$ cat config.mk
export PLATFORM = asap7
export DESIGN_NAME = column_prefetcher
export DESIGN_NICKNAME = d
export VERILOG_FILES = /design/src/rtl/column_prefetcher.sv
export SDC_FILE = /design/constraint.sdc
export NUM_CORES = 2
export LEC_CHECK = 0
export ABC_AREA = 1
export BUFFER_PORTS_ARGS = -buffer_cell BUFx2_ASAP7_75t_R
export CELL_PAD_IN_SITES_DETAIL_PLACEMENT = 1
export CELL_PAD_IN_SITES_GLOBAL_PLACEMENT = 1
export CORE_UTILIZATION = 27
export CORNER = TC
export CTS_CLUSTER_DIAMETER = 5
export CTS_CLUSTER_SIZE = 16
export DETAILED_ROUTE_END_ITERATION = 6
export PLACE_DENSITY_LB_ADDON = 0.12
export SLEW_MARGIN = 10
export SYNTH_ARGS = -nofsm -noshare
export SYNTH_HDL_FRONTEND = slang
export SYNTH_SLANG_ARGS = --single-unit
$ cat constraint.sdc
# times in ps, capacitances in fF
create_clock -name clk -period 510 [get_ports clk]
set_input_delay 127.5 -clock clk [delete_from_list [all_inputs] [get_ports clk]]
set_output_delay 127.5 -clock clk [all_outputs]
set_load 0.5 [all_outputs]
$ cat src/rtl/column_prefetcher.sv
// column_prefetcher
//
// Multi-channel column-index prefetcher. On a start pulse each channel latches a
// ROM start address and a word count. The block then walks those ranges through a
// shared single-port ROM (one read per cycle at most) and fills one FWFT FIFO per
// channel. Overflow is prevented by a credit check: FIFO occupancy plus reads
// still in flight must stay below FIFO_DEPTH.
//
// Optional feature macro: COLUMN_PREFETCH_SKIP_EN
//   defined   : work-conserving arbiter (first eligible channel at/after pointer)
//   undefined : strict round-robin, pointer steps every RUN cycle
//
// Ports
//   clk, rst  : clock, synchronous active-high reset
//   start     : one-cycle pulse, latches base/len; ignored while busy
//   base, len : per-channel start address / word count, ADDR_W bits per channel
//   rom_en    : registered ROM read enable
//   rom_addr  : registered ROM address
//   rom_data  : ROM word, valid the cycle after rom_en
//   read      : per-channel pop (ignored when that FIFO is empty)
//   out       : per-channel FIFO head, DATA_W bits per channel (0 when empty)
//   empty     : per-channel FIFO empty
//   done      : channel has issued and written all of its words
//   busy      : high from the cycle after an accepted start until drain completes

module column_prefetcher #(
  parameter int unsigned CHANNELS   = 4,
  parameter int unsigned CH_LOG     = 2,
  parameter int unsigned DATA_W     = 16,
  parameter int unsigned ADDR_W     = 13,
  parameter int unsigned FIFO_DEPTH = 16,
  parameter int unsigned FIFO_LOG   = 4
) (
  input  logic                       clk,
  input  logic                       rst,
  input  logic                       start,
  input  logic [CHANNELS*ADDR_W-1:0] base,
  input  logic [CHANNELS*ADDR_W-1:0] len,
  output logic                       rom_en,
  output logic [ADDR_W-1:0]          rom_addr,
  input  logic [DATA_W-1:0]          rom_data,
  input  logic [CHANNELS-1:0]        read,
  output logic [CHANNELS*DATA_W-1:0] out,
  output logic [CHANNELS-1:0]        empty,
  output logic [CHANNELS-1:0]        done,
  output logic                       busy
);

  typedef enum logic [1:0] {StIdle, StRun, StDrain} state_e;

  localparam logic [FIFO_LOG+1:0] DepthW = (FIFO_LOG+2)'(FIFO_DEPTH);

  state_e state_q, state_d;

  // Per-channel walk state
  logic [ADDR_W-1:0] addr_q [CHANNELS];
  logic [ADDR_W-1:0] rem_q  [CHANNELS];
  logic [CHANNELS-1:0] done_q;
  logic [CH_LOG-1:0]   ptr_q;

  // Read pipeline: stage 1 is the cycle rom_en is high, stage 2 is write-back
  logic              rom_en_q;
  logic [ADDR_W-1:0] rom_addr_q;
  logic [CH_LOG-1:0] s1_tag_q;
  logic              s1_last_q;
  logic              wb_valid_q;
  logic [CH_LOG-1:0] wb_tag_q;
  logic              wb_last_q;

  // Channel FIFOs
  logic [DATA_W-1:0]   mem_q    [CHANNELS][FIFO_DEPTH];
  logic [FIFO_LOG-1:0] rd_ptr_q [CHANNELS];
  logic [FIFO_LOG-1:0] wr_ptr_q [CHANNELS];
  logic [FIFO_LOG:0]   occ_q    [CHANNELS];

  logic [1:0]          pend [CHANNELS];
  logic [CHANNELS-1:0] elig;
  logic [CHANNELS-1:0] fifo_wr;
  logic [CHANNELS-1:0] fifo_pop;
  logic                arb_hit;
  logic [CH_LOG-1:0]   arb_pick;
  logic [CH_LOG-1:0]   ptr_next;
  logic                issue;
  logic                rem_clear;
  logic                any_len;

  function automatic logic [CH_LOG-1:0] ch_inc(input logic [CH_LOG-1:0] ch);
    if (32'(ch) == CHANNELS - 1) return '0;
    return ch + CH_LOG'(1);
  endfunction

  // Credit: a channel may only issue while its occupancy plus its reads still in
  // the two-stage pipeline leaves room, so a write can never find the FIFO full.
  always_comb begin
    for (int c = 0; c < CHANNELS; c++) begin
      pend[c] = {1'b0, rom_en_q && (s1_tag_q == CH_LOG'(c))}
              + {1'b0, wb_valid_q && (wb_tag_q == CH_LOG'(c))};
      elig[c] = (rem_q[c] != '0) &&
                (({1'b0, occ_q[c]} + {{FIFO_LOG{1'b0}}, pend[c]}) < DepthW);
    end
  end

`ifdef COLUMN_PREFETCH_SKIP_EN
  int unsigned idx;

  always_comb begin
    arb_hit  = 1'b0;
    arb_pick = ptr_q;
    idx      = 0;
    for (int k = 0; k < CHANNELS; k++) begin
      idx = (32'(ptr_q) + 32'(k)) % CHANNELS;
      if (!arb_hit && elig[CH_LOG'(idx)]) begin
        arb_hit  = 1'b1;
        arb_pick = CH_LOG'(idx);
      end
    end
    ptr_next = arb_hit ? ch_inc(arb_pick) : ptr_q;
  end
`else
  // Strict round-robin: the slot belongs to the pointed channel or goes idle.
  always_comb begin
    arb_hit  = elig[ptr_q];
    arb_pick = ptr_q;
    ptr_next = ch_inc(ptr_q);
  end
`endif

  assign issue = (state_q == StRun) && arb_hit;

  // True when no channel will have words left after this cycle's issue.
  always_comb begin
    rem_clear = 1'b1;
    any_len   = 1'b0;
    for (int c = 0; c < CHANNELS; c++) begin
      if ((rem_q[c] != '0) &&
          !(issue && (arb_pick == CH_LOG'(c)) && (rem_q[c] == ADDR_W'(1)))) begin
        rem_clear = 1'b0;
      end
      if (len[c*ADDR_W +: ADDR_W] != '0) any_len = 1'b1;
    end
  end

  // FSM: state register
  always_ff @(posedge clk) begin
    if (rst) state_q <= StIdle;
    else     state_q <= state_d;
  end

  // FSM: next state
  always_comb begin
    state_d = state_q;
    unique case (state_q)
      StIdle:  if (start && any_len) state_d = StRun;
      StRun:   if (rem_clear) state_d = StDrain;
      StDrain: if (!rom_en_q && !wb_valid_q) state_d = StIdle;
      default: state_d = StIdle;
    endcase
  end

  // FSM: outputs
  always_comb begin
    busy = (state_q != StIdle);
  end

  always_comb begin
    for (int c = 0; c < CHANNELS; c++) begin
      fifo_wr[c]  = wb_valid_q && (wb_tag_q == CH_LOG'(c));
      fifo_pop[c] = read[c] && (occ_q[c] != '0);
    end
  end

  always_ff @(posedge clk) begin
    if (rst) begin
      for (int c = 0; c < CHANNELS; c++) begin
        addr_q[c]   <= '0;
        rem_q[c]    <= '0;
        rd_ptr_q[c] <= '0;
        wr_ptr_q[c] <= '0;
        occ_q[c]    <= '0;
      end
      done_q     <= '0;
      ptr_q      <= '0;
      rom_en_q   <= 1'b0;
      rom_addr_q <= '0;
      s1_tag_q   <= '0;
      s1_last_q  <= 1'b0;
      wb_valid_q <= 1'b0;
      wb_tag_q   <= '0;
      wb_last_q  <= 1'b0;
    end else begin
      if ((state_q == StIdle) && start) begin
        for (int c = 0; c < CHANNELS; c++) begin
          addr_q[c] <= base[c*ADDR_W +: ADDR_W];
          rem_q[c]  <= len[c*ADDR_W +: ADDR_W];
          done_q[c] <= (len[c*ADDR_W +: ADDR_W] == '0);
        end
      end else if (issue) begin
        addr_q[arb_pick] <= addr_q[arb_pick] + ADDR_W'(1);
        rem_q[arb_pick]  <= rem_q[arb_pick] - ADDR_W'(1);
      end

      if (state_q == StRun) ptr_q <= ptr_next;

      rom_en_q <= issue;
      if (issue) begin
        rom_addr_q <= addr_q[arb_pick];
        s1_tag_q   <= arb_pick;
        s1_last_q  <= (rem_q[arb_pick] == ADDR_W'(1));
      end

      wb_valid_q <= rom_en_q;
      wb_tag_q   <= s1_tag_q;
      wb_last_q  <= s1_last_q;
      if (wb_valid_q && wb_last_q) done_q[wb_tag_q] <= 1'b1;

      for (int c = 0; c < CHANNELS; c++) begin
        if (fifo_wr[c])  wr_ptr_q[c] <= wr_ptr_q[c] + FIFO_LOG'(1);
        if (fifo_pop[c]) rd_ptr_q[c] <= rd_ptr_q[c] + FIFO_LOG'(1);
        if (fifo_wr[c] && !fifo_pop[c]) begin
          occ_q[c] <= occ_q[c] + (FIFO_LOG+1)'(1);
        end else if (!fifo_wr[c] && fifo_pop[c]) begin
          occ_q[c] <= occ_q[c] - (FIFO_LOG+1)'(1);
        end
      end
    end
  end

  // FIFO storage is not reset; occupancy alone decides what is visible.
  always_ff @(posedge clk) begin
    if (!rst && wb_valid_q) mem_q[wb_tag_q][wr_ptr_q[wb_tag_q]] <= rom_data;
  end

  assign rom_en   = rom_en_q;
  assign rom_addr = rom_addr_q;

  // done rises already during the write-back cycle of the channel's last word.
  always_comb begin
    out = '0;
    for (int c = 0; c < CHANNELS; c++) begin
      empty[c] = (occ_q[c] == '0);
      if (occ_q[c] != '0) out[c*DATA_W +: DATA_W] = mem_q[c][rd_ptr_q[c]];
      done[c] = done_q[c] | (wb_valid_q && wb_last_q && (wb_tag_q == CH_LOG'(c)));
    end
  end

endmodule

## Word-level counts from Yosys, hierarchy flattened

Memory sizes are Yosys's and may differ from the RTL's. A register that Yosys moved wholly into a read port is not among the register bits.
Index checks and enable logic that the tools add are counted.

- Flip-flop bits (word level): 29
- Memories: 6
- Input bits: 127
- Output and inout port bits: 87
- Memory bits (writable): 1,180

Memory list:

| name | depth | width | rd ports | clocked after memory_dff | wr ports | line | RTL |
|---|---|---|---|---|---|---|---|
| mem_q | 4 | 256 | 4 | 0 | 1 | 71 | `logic [DATA_W-1:0] mem_q [CHANNELS][FIFO_DEPTH];` |
| addr_q | 4 | 13 | 1 | 1 | 4 | 56 | `logic [ADDR_W-1:0] addr_q [CHANNELS];` |
| rem_q | 4 | 13 | 5 | 1 | 4 | 57 | `logic [ADDR_W-1:0] rem_q [CHANNELS];` |
| occ_q | 4 | 5 | 4 | 0 | 4 | 74 | `logic [FIFO_LOG:0] occ_q [CHANNELS];` |
| rd_ptr_q | 4 | 4 | 4 | 0 | 4 | 72 | `logic [FIFO_LOG-1:0] rd_ptr_q [CHANNELS];` |
| wr_ptr_q | 4 | 4 | 5 | 1 | 4 | 73 | `logic [FIFO_LOG-1:0] wr_ptr_q [CHANNELS];` |

- Equality and inequality tests: 19
- Bitwise logic cells: 34
- Reduce and logical (&&, ||, !) cells: 91
- $lt $le $gt $ge: 13
- Multiplexer cells: 138
- Add/sub/neg operators: 27

Operators by type and width:

| operator | number |
|---|---|
| binary-select mux 16 bit (select 4 bit) | 4 |
| 2-to-1 mux 256 bit | 1 |
| 2-to-1 mux 16 bit | 13 |
| 2-to-1 mux 13 bit | 10 |
| nonzero test 13 bit | 8 |
| 2-to-1 mux 1 bit | 75 |
| equality test 13 x 1 -> 1 bit, second input constant | 5 |
| demux 16 bit (select 4 bit) | 1 |
| logical NOT 13 bit | 4 |
| logical AND 1 bit | 48 |
| 2-to-1 mux 4 bit | 11 |
| 2-to-1 mux 5 bit | 8 |
| adder 4 x 1 -> 4 bit, second input constant | 8 |
| bitwise OR 1 bit | 28 |
| OR reduction 13 bit | 2 |
| >= comparator 5 bit, second input constant | 5 |
| inverter 4 -> 5 bit | 5 |
| adder 5 x 2 -> 6 bit | 4 |
| < comparator 6 x 5 -> 1 bit, second input constant | 4 |
| 2-to-1 mux 2 bit | 12 |
| adder 5 x 1 -> 5 bit, second input constant | 4 |
| logical NOT 5 bit | 4 |
| nonzero test 5 bit | 4 |
| subtractor 5 x 1 -> 5 bit, second input constant | 4 |
| 18 further kinds | 50 |

## Logic depth before layout (Yosys ltp)

- Depth after elaboration: 19
- Gate-level depth with buffers: 14
- Gate-level depth less buffers: 13

## Worst setup path before layout

Ideal clock, no wire load.

- Path kind: input -> register
- Start point: in rst
- End point: mem occ_q[0][3] in the netlist's numbering
- Setup time: 20.3 ps
- Arrival time: 448.0 ps
- Data required time: 489.7 ps
- Setup slack: 41.7 ps
- Stages: 12
- Cells stage by stage: BUFx2 -> INVx1 -> NAND2x1 -> INVx1 -> NAND2x1 -> INVx1 -> FAx1 -> INVx1 -> FAx1 -> XNOR2x2 -> XOR2x2 -> AO22x1

RTL lines:

| element | line | RTL |
|---|---|---|
| from (decl) | 35 | `input logic rst,` |
| to (decl) | 74 |  |

==> results.md <==
* Status: complete, but fails checks
* Violated checks: negative setup slack
* Rows at 210
* Max cap viols at 0
* Worst-path clk slew at 10 ps
* CTS Sinks at 1,211
* Synth unique cells at 38
* Crit-path max FO at 6
* Peak supply drop at 4.18 mV
* WHS Path Cells at 3
* Layout cell share with drive strength beyond 1 at about a quarter
* # port buffers at 213
* Multi-input gate area at 458 um^2
* RSZ-0062 raised after global routing: yes
* Crit Path Class: flop to output pin
* Yosys reg bits at 1,211
* Largest net degree at the start of global routing at 92
* Clock Skew at 10.3 ps
* Initial Utilization at 27.1%
* Wl on M2 at 13,800 um
* CTS tree: done
* Filler cells at 16,600
* Pre-Repair DR Iteration Count at 4
* Die area at 3460 um^2
* Post-DP HPWL at 18,700 um
* CP endpoint kind: output pin
* Initial DRC Count at 1,205
* CTS Root Cell: BUFx16f
* CTS Buffer Depth at 4
* Final Max Slew Viols at 0
* Cell count after synthesis at 6,801
* Register-to-Register Path Depth at 12
* Vias per cell at 8.55
* Hold Crit Class: input port to flop
* M4 WL at 1910 um
* Final period utilization at 110%
* Number of global-route vias before repair at 59,700
* DRC Markers at 0
* Synth Net Count at 6,934
* Worst skew pair latency at 123 ps
* DRT Wirelength at 31,400 um
* Syn. warnings at 1
* Startpoint Class: flop
* Placer congestion estimate at approximately 0.56
* Count of final hold-check violations at 0
* Min Tclk post-route at approximately 560 ps
* CP arrival at between 400 and 500 ps
* WL M3 at 15,100 um
* Post-route core utilization at 32.8%
* Seq/Total Area, Yosys at 40.5%
* Reg area at 353 um^2
* Slew headroom at 11.2%
* Max frequency at ~1800 MHz
* Gr ovfl total at 0
* Endpoints failing setup at 64
* Synthesized area per cell at 0.128 um^2
* Vert. Die Dim at between 50 and 60 um
* Reg-to-reg slack, setup at roughly 23 ps
* Worst slew pin tran at 284 ps
* CORE AREA at 3220 um^2
* H-tree levels at 5
* Via count at 66,700
* Chip Width at 58.8 um
* Top Ports at 214
* Final worst slack at -50.1 ps
* Synth-to-layout area growth at 21.4%
* Routed WL per cell at 4.02 um
* Final nets at a little over 7,000
* Num CTS Buffers at 265
* # diodes at 0
* All-layer global routing usage at 10.4%
* Hold_ws at around 28 ps
* Leak at between 1000 and 1500 nW
* Synth Cell Area at 871 um^2
* First-pass GRT wire length at 42,800 um
* Pwr/cell area at 11,600 nW/um^2
* ANT nets after route at 0
* Crit path required time at 383 ps
[through the flow]
| stage | cells | cell area (um^2) | TNS (ps) | setup slack, ps | power, mW |
|---|---|---|---|---|---|
| floorplan | 6801 | 871 | 0 | 41.7 | 4.01 |
| global placement | 7235 | 885 | 0 | 34.8 | 4.31 |
| detailed placement | 7235 | 885 | 0 | 33.8 | 4.31 |
| CTS | 7785 | 1050 | -3774 | -69.7 | 12.3 |
| global route | 7806 | 1060 | -3650 | -67.1 | 12.5 |
| finish | 7806 | 1060 | -2376 | -50.1 | 12.2 |
[final timing paths]
path	from	to
setup / recovery	rd_ptr_q[0][0]	out[1]
hold / removal	base[28]	addr_q[2][2]
setup reg to reg	wb_tag_q[0]	mem_q[2][167]
hold reg to reg	s1_last_q	wb_last_q
[kinds of logic after synthesis]
logic type / count (synthesis) / synth area share, %
AO/OA/AOI/OAI: 2342 / 28.5
AND/OR/NAND/NOR: 2258 / 23.2
flip-flops: 1211 / 40.5
buffers and inverters: 950 / 6.98
XOR/XNOR: 34 / 0.626
adder cells (fa/ha/maj): 6 / 0.141
[per-layer routing]
layer,vias to the layer above,share of wire (%),track usage (%)
M5,0,1.8,1.50
M6,0,0,0
M1,23700,-,-
M4,527,6.1,2.22
M2,39700,44,25.7
M7,-,0,0
M3,2763,48,21.1
[final cells by class]
class	count	area share (%)
well taps	632	1.74
inverters	302	1.32
clock inverters	58	0.725
flip-flops and latches	1211	33.4
repair buffers	552	6.46
multi-input cells	4641	43.3
clock buffers	410	13.0
[critical path: stages (launching register included)]
cell,delay [ps]
DFFHQNx3,78
BUFx12f,29
BUFx12f,21
BUFx12f,25
OR3x1,26
OA211x2,35
AO221x1,35
AOI21x1,22
BUFx3,26
[repair_timing]
item                                    in CTS  in global routing
endpoints found under the setup margin      67                 64
pin swaps                                  111                108
setup buffers                               29                 12
gates cloned                                51                 10
hold endpoints to repair                     2                  0
hold buffers                                 2                  0
gates resized for setup                    304                 61
[state kept, by name, summed over array words and instances (netlist names), 2 cells and up, named ones only]
register,cells
mem_q,1024
addr_q,52
rem_q,52
occ_q,20
rd_ptr_q,16
wr_ptr_q,16
rom_addr,13
done_q,4
arb_pick,2
s1_tag_q,2
state_q,2
wb_tag_q,2
[synth_stat cells]
cell | instances | area, um^2
AOI21x1 | 120 | 14.0
AO21x1 | 912 | 79.8
NAND2x2 | 3 | 0.437
AO221x1 | 123 | 17.9
NAND3x1 | 42 | 6.74
DFFHQNx1 | 1211 | 353
NOR3x1 | 10 | 1.60
AND3x1 | 93 | 8.14
INVx1 | 299 | 13.1
NAND2x1 | 1285 | 112
OR5x1 | 1 | 0.117
BUFx4 | 2 | 0.204
AND4x1 | 10 | 1.02
OAI22x1 | 13 | 1.90
AND2x2 | 54 | 4.72
OA211x2 | 227 | 26.5
AO32x1 | 18 | 2.10
OAI21x1 | 400 | 46.7
OA22x2 | 9 | 1.31
FAx1 | 6 | 1.22
AO22x1 | 13 | 1.71
XNOR2x2 | 10 | 1.60
AOI22x1 | 57 | 8.31
BUFx2 | 640 | 46.7
AND2x4 | 1 | 0.146
OR3x1 | 577 | 50.5
NOR2x1 | 160 | 14.0
INVx2 | 3 | 0.175
OR4x1 | 7 | 0.714
BUFx6f | 2 | 0.292
AND5x1 | 5 | 0.583
NOR2x2 | 4 | 0.583
BUFx3 | 3 | 0.262
BUFx4f | 1 | 0.117
AOI221x1 | 20 | 4.08
OA21x2 | 430 | 43.9
OR2x2 | 6 | 0.525
XOR2x2 | 24 | 3.85
[cells in the final DEF, fill, tap and decap left out, types with 201 or more instances in the layout]
cell type,count
INVx1,277
OA211x2,227
BUFx24,255
OA21x2,430
NAND2x1,1285
AO21x1,910
DFFHQNx1,1202
OAI21x1,400
OR3x1,577
BUFx3,201
[report_power, final]
| part | internal (mW) | switching (mW) | leakage (nW) |
|---|---|---|---|
| clock network | 6.02 | 1.84 | 228 |
| logic | 0.514 | 0.790 | 718 |
| registers | 2.98 | 0.0681 | 259 |
| total | 9.51 | 2.70 | 1210 |
(Power assumes the default switching activity.)
